==> src/rtl/draw_pkg.sv <==
// Shared constants and state encoding for the layered draw scheduler.
package draw_pkg;

  localparam int SCREEN_W = 160;
  localparam int SCREEN_H = 120;
  localparam int X_W      = 8;
  localparam int Y_W      = 7;
  localparam int C_W      = 3;
  localparam int NUM_ENG  = 3;
  localparam int WD_W     = 17;

  typedef enum logic [2:0] {
    IDLE,
    START,
    WAIT_DONE,
    RELEASE,
    NEXT,
    FIN
  } state_t;

endpackage

==> src/rtl/draw_watchdog.sv <==
// Per-engine hold-time watchdog: cleared on engine start, saturates at limit.
module draw_watchdog
  import draw_pkg::*;
#(
  parameter int unsigned TIMEOUT_CYC = 131071
) (
  input  logic clk,
  input  logic reset,
  input  logic i_clr,
  input  logic i_en,
  output logic o_expired
);

  localparam logic [WD_W-1:0] LIMIT = WD_W'(TIMEOUT_CYC);

  logic [WD_W-1:0] r_cnt;

  assign o_expired = (r_cnt >= LIMIT);

  always_ff @(posedge clk or posedge reset) begin
    if (reset) begin
      r_cnt <= '0;
    end else if (i_clr) begin
      r_cnt <= '0;
    end else if (i_en && !o_expired) begin
      r_cnt <= r_cnt + WD_W'(1);
    end
  end

endmodule

==> src/rtl/draw_scheduler.sv <==
// Grants the VGA write port to draw engines one at a time, lowest index
// first, so higher engines paint over lower layers within each frame.
module draw_scheduler
  import draw_pkg::*;
#(
  parameter int          NUM_ENG     = draw_pkg::NUM_ENG,
  parameter int unsigned TIMEOUT_CYC = 131071
) (
  input  logic                   clk,
  input  logic                   reset,
  input  logic                   frame_tick,
  input  logic [NUM_ENG-1:0]     en_mask,
  output logic [NUM_ENG-1:0]     begin_draw,
  input  logic [NUM_ENG-1:0]     eng_done,
  input  logic [X_W*NUM_ENG-1:0] eng_x,
  input  logic [Y_W*NUM_ENG-1:0] eng_y,
  input  logic [C_W*NUM_ENG-1:0] eng_color,
  input  logic [NUM_ENG-1:0]     eng_plot,
  output logic [X_W-1:0]         vga_x,
  output logic [Y_W-1:0]         vga_y,
  output logic [C_W-1:0]         vga_color,
  output logic                   vga_plot,
  output logic                   busy,
  output logic                   frame_done,
  output logic [7:0]             frame_count,
  output logic                   timeout_err,
  output logic                   overrun
);

  localparam int IDX_W = (NUM_ENG > 1) ? $clog2(NUM_ENG) : 1;

  state_t             r_state;
  state_t             w_next;
  logic [IDX_W-1:0]   r_idx;
  logic [NUM_ENG-1:0] r_mask;
  logic               r_to_rel;
  logic               r_timeout_err;
  logic               r_overrun;
  logic [7:0]         r_count;
  logic [X_W-1:0]     r_vga_x;
  logic [Y_W-1:0]     r_vga_y;
  logic [C_W-1:0]     r_vga_c;
  logic               r_vga_plot;

  logic               w_first_ok;
  logic [IDX_W-1:0]   w_first;
  logic               w_nxt_ok;
  logic [IDX_W-1:0]   w_nxt;
  logic               w_done;
  logic               w_plot;
  logic [X_W-1:0]     w_x;
  logic [Y_W-1:0]     w_y;
  logic [C_W-1:0]     w_c;
  logic               w_wd_clr;
  logic               w_wd_en;
  logic               w_expired;
  logic               w_bd_on;
  logic               w_load;
  logic               w_adv;
  logic               w_to_hit;
  logic               w_frame_done;
  logic               w_cap;

  draw_watchdog #(
    .TIMEOUT_CYC(TIMEOUT_CYC)
  ) u_wd (
    .clk      (clk),
    .reset    (reset),
    .i_clr    (w_wd_clr),
    .i_en     (w_wd_en),
    .o_expired(w_expired)
  );

  // Descending scan leaves the lowest qualifying index in the result.
  always_comb begin
    w_first_ok = 1'b0;
    w_first    = '0;
    w_nxt_ok   = 1'b0;
    w_nxt      = '0;
    for (int i = NUM_ENG - 1; i >= 0; i--) begin
      if (en_mask[i]) begin
        w_first_ok = 1'b1;
        w_first    = IDX_W'(i);
      end
      if (r_mask[i] && (i > int'(r_idx))) begin
        w_nxt_ok = 1'b1;
        w_nxt    = IDX_W'(i);
      end
    end
  end

  always_comb begin
    w_done = 1'b0;
    w_plot = 1'b0;
    w_x    = '0;
    w_y    = '0;
    w_c    = '0;
    for (int i = 0; i < NUM_ENG; i++) begin
      if (r_idx == IDX_W'(i)) begin
        w_done = eng_done[i];
        w_plot = eng_plot[i];
        w_x    = eng_x[i*X_W +: X_W];
        w_y    = eng_y[i*Y_W +: Y_W];
        w_c    = eng_color[i*C_W +: C_W];
      end
    end
  end

  always_ff @(posedge clk or posedge reset) begin
    if (reset) begin
      r_state <= IDLE;
    end else begin
      r_state <= w_next;
    end
  end

  always_comb begin
    w_next       = r_state;
    w_wd_clr     = 1'b0;
    w_wd_en      = 1'b0;
    w_bd_on      = 1'b0;
    w_load       = 1'b0;
    w_adv        = 1'b0;
    w_to_hit     = 1'b0;
    w_frame_done = 1'b0;
    unique case (r_state)
      IDLE: begin
        if (frame_tick) begin
          w_load = 1'b1;
          w_next = w_first_ok ? START : FIN;
        end
      end
      START: begin
        w_bd_on  = 1'b1;
        w_wd_clr = 1'b1;
        w_next   = WAIT_DONE;
      end
      WAIT_DONE: begin
        w_bd_on = 1'b1;
        w_wd_en = 1'b1;
        if (w_expired) begin
          w_to_hit = 1'b1;
          w_next   = RELEASE;
        end else if (w_done) begin
          w_next = RELEASE;
        end
      end
      RELEASE: begin
        // A hung engine may never drop done; the timeout path skips the wait.
        if (!w_done || r_to_rel) begin
          w_next = NEXT;
        end
      end
      NEXT: begin
        w_adv  = w_nxt_ok;
        w_next = w_nxt_ok ? START : FIN;
      end
      FIN: begin
        w_frame_done = 1'b1;
        w_next       = IDLE;
      end
      default: w_next = IDLE;
    endcase
  end

  assign w_cap = (r_state == WAIT_DONE) && !w_expired;

  always_ff @(posedge clk or posedge reset) begin
    if (reset) begin
      r_idx         <= '0;
      r_mask        <= '0;
      r_to_rel      <= 1'b0;
      r_timeout_err <= 1'b0;
      r_overrun     <= 1'b0;
      r_count       <= '0;
      r_vga_x       <= '0;
      r_vga_y       <= '0;
      r_vga_c       <= '0;
      r_vga_plot    <= 1'b0;
    end else begin
      if (w_load) begin
        r_mask <= en_mask;
        r_idx  <= w_first;
      end
      if (w_adv) begin
        r_idx <= w_nxt;
      end
      if (w_wd_clr) begin
        r_to_rel <= 1'b0;
      end
      if (w_to_hit) begin
        r_to_rel      <= 1'b1;
        r_timeout_err <= 1'b1;
      end
      if (frame_tick && (r_state != IDLE)) begin
        r_overrun <= 1'b1;
      end
      if (w_frame_done) begin
        r_count <= r_count + 8'd1;
      end
      r_vga_plot <= w_cap & w_plot;
      r_vga_x    <= w_cap ? w_x : '0;
      r_vga_y    <= w_cap ? w_y : '0;
      r_vga_c    <= w_cap ? w_c : '0;
    end
  end

  always_comb begin
    begin_draw = '0;
    for (int i = 0; i < NUM_ENG; i++) begin
      if (w_bd_on && (r_idx == IDX_W'(i))) begin
        begin_draw[i] = 1'b1;
      end
    end
  end

  assign busy        = (r_state != IDLE);
  assign frame_done  = w_frame_done;
  assign frame_count = r_count;
  assign timeout_err = r_timeout_err;
  assign overrun     = r_overrun;
  assign vga_x       = r_vga_x;
  assign vga_y       = r_vga_y;
  assign vga_color   = r_vga_c;
  assign vga_plot    = r_vga_plot;

endmodule

==> config.mk <==
export PLATFORM = asap7
export DESIGN_NAME = draw_scheduler
export DESIGN_NICKNAME = d
export VERILOG_FILES = /design/src/rtl/draw_pkg.sv /design/src/rtl/draw_watchdog.sv /design/src/rtl/draw_scheduler.sv
export SDC_FILE = /design/constraint.sdc
export NUM_CORES = 1
export LEC_CHECK = 0
export BUFFER_PORTS_ARGS = -buffer_cell BUFx2_ASAP7_75t_R
export CAP_MARGIN = 25
export CORE_UTILIZATION = 40
export CORNER = BC
export CTS_CLUSTER_DIAMETER = 50
export DETAILED_ROUTE_END_ITERATION = 8
export GPL_ROUTABILITY_DRIVEN = 1
export PLACE_DENSITY_LB_ADDON = 0.2
export SLEW_MARGIN = 20
export SYNTH_ARGS = -nofsm -noshare
export SYNTH_HDL_FRONTEND = slang
export SYNTH_SLANG_ARGS = --single-unit
==> constraint.sdc <==
# times in ps, capacitances in fF
create_clock -name clk -period 220 [get_ports clk]
set_input_delay 11 -clock clk [delete_from_list [all_inputs] [get_ports clk]]
set_output_delay 11 -clock clk [all_outputs]
set_load 5 [all_outputs]
* Word level (Yosys, flattened, before mapping)
Cells that the tools add are included.
Storage, ports and cells: output and inout port bits 34, bits in registers 55, logic and storage cells 100, bits of input ports 66
Operators by class: order comparisons 3, bitwise operators 1, equal/unequal tests 10, multiplexer cells 53, reductions and logical operators 19, add/subtract/negate cells 2
Operators with widths (number):
- 17-bit 2-to-1 mux | 2
- 8-bit 2-to-1 mux | 4
- 3-bit 2-to-1 mux | 10
- 7-bit 2-to-1 mux | 4
- 1-bit 2-to-1 mux | 25
- 17-bit by 1-bit adder with 17-bit output (second input constant) | 1
- 17-bit greater-or-equal comparator (second input constant) | 1
- 3-bit case mux with 5 select lines | 1
- 2-bit 2-to-1 mux | 7
- 8-bit by 1-bit adder with 8-bit output (second input constant) | 1
- 1-bit logical AND | 8
- 3-bit by 2-bit == test with 1-bit output (second input constant) | 2
- 3-bit == test (second input constant) | 2
- 2-bit nonzero test | 3
- 2-bit inequality test (second input constant) | 2
- 3-bit by 1-bit == test with 1-bit output (second input constant) | 1
- 3-bit logical NOT | 1
- 3-bit by 2-bit inequality test with 1-bit output (second input constant) | 1
- 3-bit AND reduction | 1
- 3-bit nonzero test | 1
- 2-bit by 1-bit == test with 1-bit output (second input constant) | 1
- 2-bit == test (second input constant) | 1
- 1-bit by 2-bit greater-than comparator with 1-bit output (first input constant) | 1
- 2-bit greater-than comparator (first input constant) | 1
- other kinds (5) | 6

* Depth between registers and ports, before layout
Gate-level depths: netlist (run 1).
word-level depth 8, depth in mapped cells 8, gate-level depth less buffers 5

* Cells and area by module
From an unflattened synthesis (run 1), not the netlist that was laid out.
Unflattened totals: cells, all modules 319, area, all modules 44.702 um^2
By module, submodules not included:
- draw_scheduler | area each 31.376 um^2, cells an instance 234, instances 1, sequential area each 14.026 um^2
- draw_watchdog | area each 13.326 um^2, cells an instance 85, instances 1, sequential area each 6.444 um^2

* Worst setup path after synthesis (run 1)
No wires, ideal clock.
path type register to register, start register u_wd.r_cnt[0], end register u_wd.r_cnt[10], data required time 204.8 ps, data arrival time 209.2 ps, path slack -4.4 ps, clock period less this slack 224.4 ps, cell stages (with the launch flop) 9, buffers on the path 3, library setup time 15.2 ps, cells stage by stage DFFASRHQNx1 > OR5x1 > BUFx3 > OR4x1 > BUFx6f > OA21x2 > BUFx6f > OR3x1 > OAI21x1
On the way: longest elaborated chain between the ends 4, elaborated cells between the ends (all ways) 7, classes of those cells add/sub (1); order compare (1); mux (2); reduce/logical (3)
Ends and longest elaborated chain:
- start, declared | RTL line draw_watchdog.sv:16 | logic [WD_W-1:0] r_cnt;
- start signal, assigned | RTL line draw_watchdog.sv:26 | r_cnt <= r_cnt + WD_W'(1);
- 17-bit greater-or-equal comparator | RTL line draw_watchdog.sv:18 | assign o_expired = (r_cnt >= LIMIT);
- 1-bit logical NOT | RTL line draw_watchdog.sv:25 | end else if (i_en && !o_expired) begin
- 1-bit logical AND | RTL line draw_watchdog.sv:25
- 2-bit nonzero test (no source line)
Several ways; a longest one is shown, not always the timed one. The select of a mux whose other input is x is not followed. A chain may end at the register's enable or synchronous reset.

* Worst setup path in the final report (run 1)
start register r_state[0], end output begin_draw[1]
On the way: longest elaborated chain between the ends 5, elaborated cells between the ends (all ways) 6, classes of those cells eq/ne (2); mux (2); reduce/logical (2)
Ends and longest elaborated chain:
- start, declared | RTL line draw_scheduler.sv:32 | state_t r_state;
- start signal, assigned | RTL line draw_scheduler.sv:113 | r_state <= w_next;
- 3-bit by 2-bit == test with 1-bit output / 3-bit by 1-bit == test with 1-bit output (equally long branches) | RTL line draw_scheduler.sv:126 | unique case (r_state)
- 2-bit OR reduction (no source line) (*)
- 1-bit 2-to-1 mux (*) | RTL line draw_scheduler.sv:126
- 1-bit logical AND (*) | RTL line draw_scheduler.sv:211 | if (w_bd_on && (r_idx == IDX_W'(i))) begin
- 1-bit 2-to-1 mux (*) | RTL line draw_scheduler.sv:211
- end, declared | RTL line draw_scheduler.sv:13 | output logic [NUM_ENG-1:0] begin_draw,
Every way passes the cells marked *; elsewhere a longest branch is shown, timed or not.

==> results of run 1 <==
## timing repair
item	4_1_cts	5_1_grt
endpoints found under the setup margin	2	4
hold buffers	36	2
setup buffers	1	3
pin swaps	0	2
gates resized for setup	0	2
hold endpoints to repair	41	2
## final cells by class
cell class / count / area, sq um / area share (%)
multi-input cells: 209 / 21.5 / 34.4
flip-flops and latches: 54 / 20.5 / 32.7
repair buffers: 168 / 12.8 / 20.5
tie cells: 54 / 2.36 / 3.77
well taps: 78 / 2.27 / 3.63
inverters: 51 / 2.23 / 3.56
clock buffers: 6 / 0.744 / 1.19
clock inverters: 2 / 0.175 / 0.279
## state kept, by name, indices dropped and copies added (netlist names)
signal       flops
u_wd.r_cnt      17
r_state          3
r_idx            2
vga_plot         1
vga_x            8
timeout_err      1
r_mask           2
overrun          1
vga_color        3
r_to_rel         1
vga_y            7
frame_count      8
## placed cells by master, fill, tap and decap left out, types with 2 or more instances in the layout
cell type    count
AOI211x1         3
XNOR2x2          8
BUFx6f           2
BUFx2          137
BUFx4            5
OAI21x1         15
TIEHIx1         54
AND2x2          47
INVx1           51
OR2x2            6
AOI21x1          4
AND3x1          13
OR3x1           13
OA211x2          8
AO22x1          19
OR5x1            2
BUFx3           29
OA21x2          11
NAND2x1          8
DFFASRHQNx1     54
OR4x1           10
AO21x1          28
NOR2x1           7
## power by group through the flow
| stage | sequential [W] | combinational (W) | clock, W |
|---|---|---|---|
| global route | 0.000432 | 0.00108 | 0.000229 |
| finish | 0.000425 | 0.00103 | 0.000216 |
| global placement | 0.000442 | 0.000952 | 0 |
| floorplan | 0.000427 | 0.000808 | 0 |
| CTS | 0.000429 | 0.00101 | 0.000220 |
| detailed placement | 0.000443 | 0.000957 | 0 |
## stage by stage
step / TNS, ps / setup WS, ps / power (W) / std cells
detailed placement: 0 / 10.0 / 0.00140 / 572
floorplan: -12.0 / -3.63 / 0.00123 / 388
global placement: 0 / 11.3 / 0.00139 / 572
finish: 0 / 6.79 / 0.00167 / 622
CTS: 0 / 1.32 / 0.00166 / 617
global route: 0 / 0.0763 / 0.00174 / 622
## tightest hold or removal path, cell delays in order
cell and delay [ps]:
BUFx2 10, AO21x1 12, AO22x1 13, AND2x2 13
## final timing paths
check	startpoint	to	cells past startpoint
max in group asynchronous	reset	timeout_err$_DFFE_PP0P_	5
min reg2reg	timeout_err$_DFFE_PP0P_	timeout_err$_DFFE_PP0P_	1
max reg2reg	u_wd.r_cnt[4]$_DFFE_PP0P_	u_wd.r_cnt[0]$_DFFE_PP0P_	5
min in group asynchronous	reset	vga_y[6]$_DFF_PP0_	4
min	eng_color[6]	vga_color[0]$_DFF_PP0_	4
max	r_state[0]$_DFFE_PP0P_	begin_draw[1]	5
## cells by family after synthesis
kind of cell,count (synthesis),share of synthesized area (%)
compound gates,91,22.3
xor+xnor,8,2.79
buf+inv,71,8.57
flops,54,44.6
other cells,1,0.0953
simple gates,110,21.6
## per-layer routing
metal	track usage (%)	part of all wire, %	vias to the layer above
M1	-	-	1477
M2	14.4	33	1966
M3	16.6	54	188
M4	2.20	7.2	75
M5	2.45	6.0	0
M6	0	0	0
M7	0	0	-
==> flow_summary.ini, run 1 <==
[route]
wl_m4_um = 71
dr_wl_m3_um = 530
drc = 0
wl_m2_um = 328
post_drt_wl_per_cell_um = 1.59
initialDrtViolationCount = 30
firstDrtPassIters = 3
drtAntennaViolNets = 0
avgViaCountPerCell = 5.96
drt-total-wl_um = 990
vias = 3706

[final_layout]
diodes = 0
post-route-util_pct = 55.9
final_area_sq_um = 62.6
nets = 609
drive_gt1_share_pct = 47.8
syn2layout_area_growth_pct = 36.4
fill_cells = 644

[power_and_ir_drop]
p_clk_share_pct = 12.9
p_leak_nw = 32.7
power_density_mw_per_mm2 = 26700
seqPwrFrac_pct = 25.4
sw_frac_of_total_pct = 42.2
power.switching_w = 0.000706
ir_drop_v = 0.00998
power_frac_comb_pct = 61.7
internal-power_w = 0.000968

[sta]
setup_viol = 0
holdWs_ps = 0.148
slew_viol_final = 0
maxSlewHeadroom_pct = 67.2
hold_viol_final = 0
grt_setup_unrepaired = no
worst_pin_slew_ps = 105
clock_skew_ps = 3.24
period_minus_slack_ps = 213
max_freq_ghz = 4.69
min_period_over_period_pct = 96.9

[critical_path]
critPathArrivalTime_ps = 202
cp-start-kind = flop
rrSetupSlack_ps = 9
crit_chain = AND2x2 -> AND2x4 -> OR2x2 -> AND2x2 -> BUFx2
critPathTopFamily = simple AND/OR/NAND/NOR gates
path_buf_inv = 1
worst-setup-path-type = reg2out
critical_path_required_ps = 209
cpMaxStageDelayCell = DFFASRHQNx1
crit_path_frequent_cell = AND2x2
max_stage_delay_ps = 57
critical_path.endpoint_type = output port
cp_max_fo = 6

[die]
initial_core_util_pct = 41.0
die-area_sq_um = 162
num_rows = 39
core_area_sq_um = 112
die_w_um = 12.7
pin_count = 100
die_y_um = 12.7

[logic_synthesis]
yosysTopAreaCell = DFFASRHQNx1
post-synth-top-count-cell = DFFASRHQNx1
syn_area_per_cell_sq_um = 0.137
synth-seq-area-share_pct = 44.6
yosysWarningCount = 1
synthArstFlopShare_pct = 100
synth_top_cell_area_share_pct = 44.6
syn_inst = 335
dominantRegCellSynth = DFFASRHQNx1
yosys-top-cells-area = DFFASRHQNx1 (45%), AND2x2 (9.1%), AO22x1 (5.4%)
ys_ff_latch = 54
synth_area_sq_um = 45.9
netlist-cell-type-count = 28
yosys-top-cells-count = DFFASRHQNx1 (54), INVx1 (51), AND2x2 (48)

[clock_tree]
insertion_delay_ps = 45
path_clk_slew_ps = 23
clk_root_buffer_cell = BUFx4
cts_buffers = 5
htreeDepth = 2
cts_sinks = 54
clock_path_buffers = 2
cts_tree = done

[global_route]
grt_pass1_vias = 3741
grt_pass1_wl_um = 1590
gr-total-overflow = 0
grt_max_degree = 40
grt.total_usage_pct = 7.32

[placed_design]
place_congestion = 0.539
port_buffers = 99
hpwl_um = 757
place_area_sq_um = 58.5

[flow_run]
maxCapViolCount = 0

[status]
status = finished clean

[min_path]
min_path_type = in2reg
No activity file was read; power rests on OpenSTA's default activity.
==> run 2: changes to the inputs <==
--- a/config.mk
+++ b/config.mk
@@ -9,9 +9,8 @@
 export CAP_MARGIN = 25
 export CORE_UTILIZATION = 40
 export CORNER = BC
-export CTS_CLUSTER_DIAMETER = 50
+export CTS_CLUSTER_DIAMETER = 30
 export DETAILED_ROUTE_END_ITERATION = 8
-export GPL_ROUTABILITY_DRIVEN = 1
 export PLACE_DENSITY_LB_ADDON = 0.2
 export SLEW_MARGIN = 20
 export SYNTH_ARGS = -nofsm -noshare
==> constraint.sdc (replaced) <==
# times in ps, capacitances in fF
create_clock -name clk -period 200 [get_ports clk]
set_input_delay 10 -clock clk [delete_from_list [all_inputs] [get_ports clk]]
set_output_delay 10 -clock clk [all_outputs]
set_load 5 [all_outputs]
==> run 2 against run 1 <==
  * The run now ends with setup timing unresolved
  * First-iteration DRC count rose to 2.8 times the previous value
  * Flip-flop and latch count unchanged
  * Routed wire length up 2.6%
  * Register-to-register slack worse by 12 ps
  * Final cell count up 5.5%
  * Die area unchanged
  * Design area up 5.4%
==> flow_summary.ini, run 2 (same netlist as run 1, synthesis figures left out) <==
[die]
die_y_um = 12.7
pin_count = 100
die_w_um = 12.7
initial_core_util_pct = 41.0
num_rows = 39
die-area_sq_um = 162
core_area_sq_um = 112

[power_and_ir_drop]
power_frac_comb_pct = 66.1
seqPwrFrac_pct = 23.4
power_density_mw_per_mm2 = 30000
p_leak_nw = 36.1
sw_frac_of_total_pct = 41.5
power.switching_w = 0.000822
ir_drop_v = 0.0129
p_total_w = 0.00198
internal-power_w = 0.00116
p_clk_share_pct = 10.5

[critical_path]
reg2reg_from = u_wd.r_cnt[3]$_DFFE_PP0P_
cpMaxStageDelayCell = DFFASRHQNx1
max_stage_delay_ps = 52
rrSetupSlack_ps = -3
cp_max_fo = 4
crit_chain = BUFx3 -> INVx2 -> AND3x1 -> OR2x2 -> AND3x1 -> BUFx3
cp-start-kind = flop
crit-reg2reg-capture = u_wd.r_cnt[1]$_DFFE_PP0P_
worst-setup-path-type = reg2out
cp-endpoint = begin_draw[0]
critical_path.endpoint_type = output port
critPathArrivalTime_ps = 196
critical_path_required_ps = 190
crit_start = r_state[0]$_DFFE_PP0P_
worstRegToRegCells = 7

[clock_tree]
cts_buffers = 5
path_clk_slew_ps = 23
htreeDepth = 2
cts_tree = done
clock_path_buffers = 2
cts_sinks = 54
insertion_delay_ps = 45
clk_root_buffer_cell = BUFx4

[sta]
timing.final.ws_setup_ps = -6.10
hold_viol_final = 0
setup_viol = 8
maxSlewHeadroom_pct = 54.9
max_freq_ghz = 4.85
min_period_over_period_pct = 103
worst_pin_slew_ps = 144
clock_skew_ps = 3.16
finalSetupTns_ps = -18.6
period_minus_slack_ps = 206
grt_setup_unrepaired = yes
holdWs_ps = 1.18
slew_viol_final = 0

[global_route]
grt.total_usage_pct = 7.60
grt_pass1_wl_um = 1660
grt_pass1_vias = 3856
grt_max_degree = 55
gr-total-overflow = 0

[route]
top_layer = M5
drtAntennaViolNets = 0
initialDrtViolationCount = 83
avgViaCountPerCell = 5.92
wl_m4_um = 76
drc = 0
firstDrtPassIters = 3
vias = 3883
post_drt_wl_per_cell_um = 1.55
dr_wl_m3_um = 546
wl_m2_um = 334
drt-total-wl_um = 1020

[placed_design]
hpwl_um = 724
dp_slack_ps = -4.27
port_buffers = 99
place_congestion = 0.533
place_area_sq_um = 58.8

[final_layout]
syn2layout_area_growth_pct = 43.8
final_cell_mix = BUFx2 (157), DFFASRHQNx1 (54), TIEHIx1 (54)
final_area_sq_um = 66.0
nets = 643
diodes = 0
drive_gt1_share_pct = 51.0
top_register = u_wd.r_cnt
final_common_cell = BUFx2
largest_reg_flops = 17

[flow_run]
maxCapViolCount = 0

[status]
violations = setup timing
status = complete, but fails checks

[min_path]
min_path_type = in2reg
==> run 2: cell types whose count changed in the layout (fill, tap and decap cells not counted), moves of 2 or more <==
cell / before / now
BUFx6f: 2 / 10
BUFx3: 29 / 34
BUFx2: 137 / 157
AND2x4: 1 / 4
AND2x2: 47 / 44
INVx4: 0 / 2
==> run 2: how the worst min path moves through the flow <==
stage	from	to	slack (ps)	depth (start not counted)
2_1_floorplan	frame_tick	overrun$_DFFE_PP0P_	13	1
3_3_place_gp	en_mask[1]	r_mask[1]$_DFFE_PP0P_	30	2
3_5_place_dp	en_mask[1]	r_mask[1]$_DFFE_PP0P_	30	2
4_1_cts	eng_color[5]	vga_color[2]$_DFF_PP0_	0.08	4
5_1_grt	eng_y[14]	vga_y[0]$_DFF_PP0_	0.04	4
6_report	eng_y[15]	vga_y[1]$_DFF_PP0_	1	4
==> run 2: area by class of cell <==
cell class	count	area [sq um]
sequential	54	20.5
timing repair buffer	202	16.1
fill	637	46.0
tie	54	2.36
tap	78	2.27
multi-input combinational	209	21.8
clock buffer	5	0.510
clock inverter	3	0.248
inverter	51	2.25
==> run 2: worst max-delay path: cells and delay by family (launching register included) <==
family / cells / cell delay, ps
buffers and inverters: 3 / 42
flip-flops: 1 / 52
AND/OR/NAND/NOR: 3 / 57
==> run 2: metrics by stage <==
stage,util [%],cells
finish,58.9,656
global route,58.9,656
CTS,57.8,647
detailed placement,52.5,574
global placement,52.5,574
floorplan,-,388
==> run 2: power by group through the flow <==
stage                     combinational (W)  sequential [W]  clock (W)
after detailed placement            0.00108        0.000473          0
final                               0.00131        0.000463   0.000208
after CTS                           0.00123        0.000464   0.000213
after floorplan                    0.000905        0.000469          0
after global routing                0.00137        0.000469   0.000225
after global placement              0.00107        0.000473          0
==> run 2: routing by layer <==
layer  up-vias  track usage, %
M1        1545               -
M2        2070            15.1
M3         192            16.7
M4          76            2.42
M5           0            2.70
M6           0               0
M7           -               0
==> run 2: timing repair <==
action                                  CTS  global route
gates cloned                              1             0
resized for setup                        10            10
hold buffers                             57             3
endpoints found under the setup margin    7            22
pin swaps                                 3             7
setup buffers                             7             6
hold endpoints to repair                 30             2
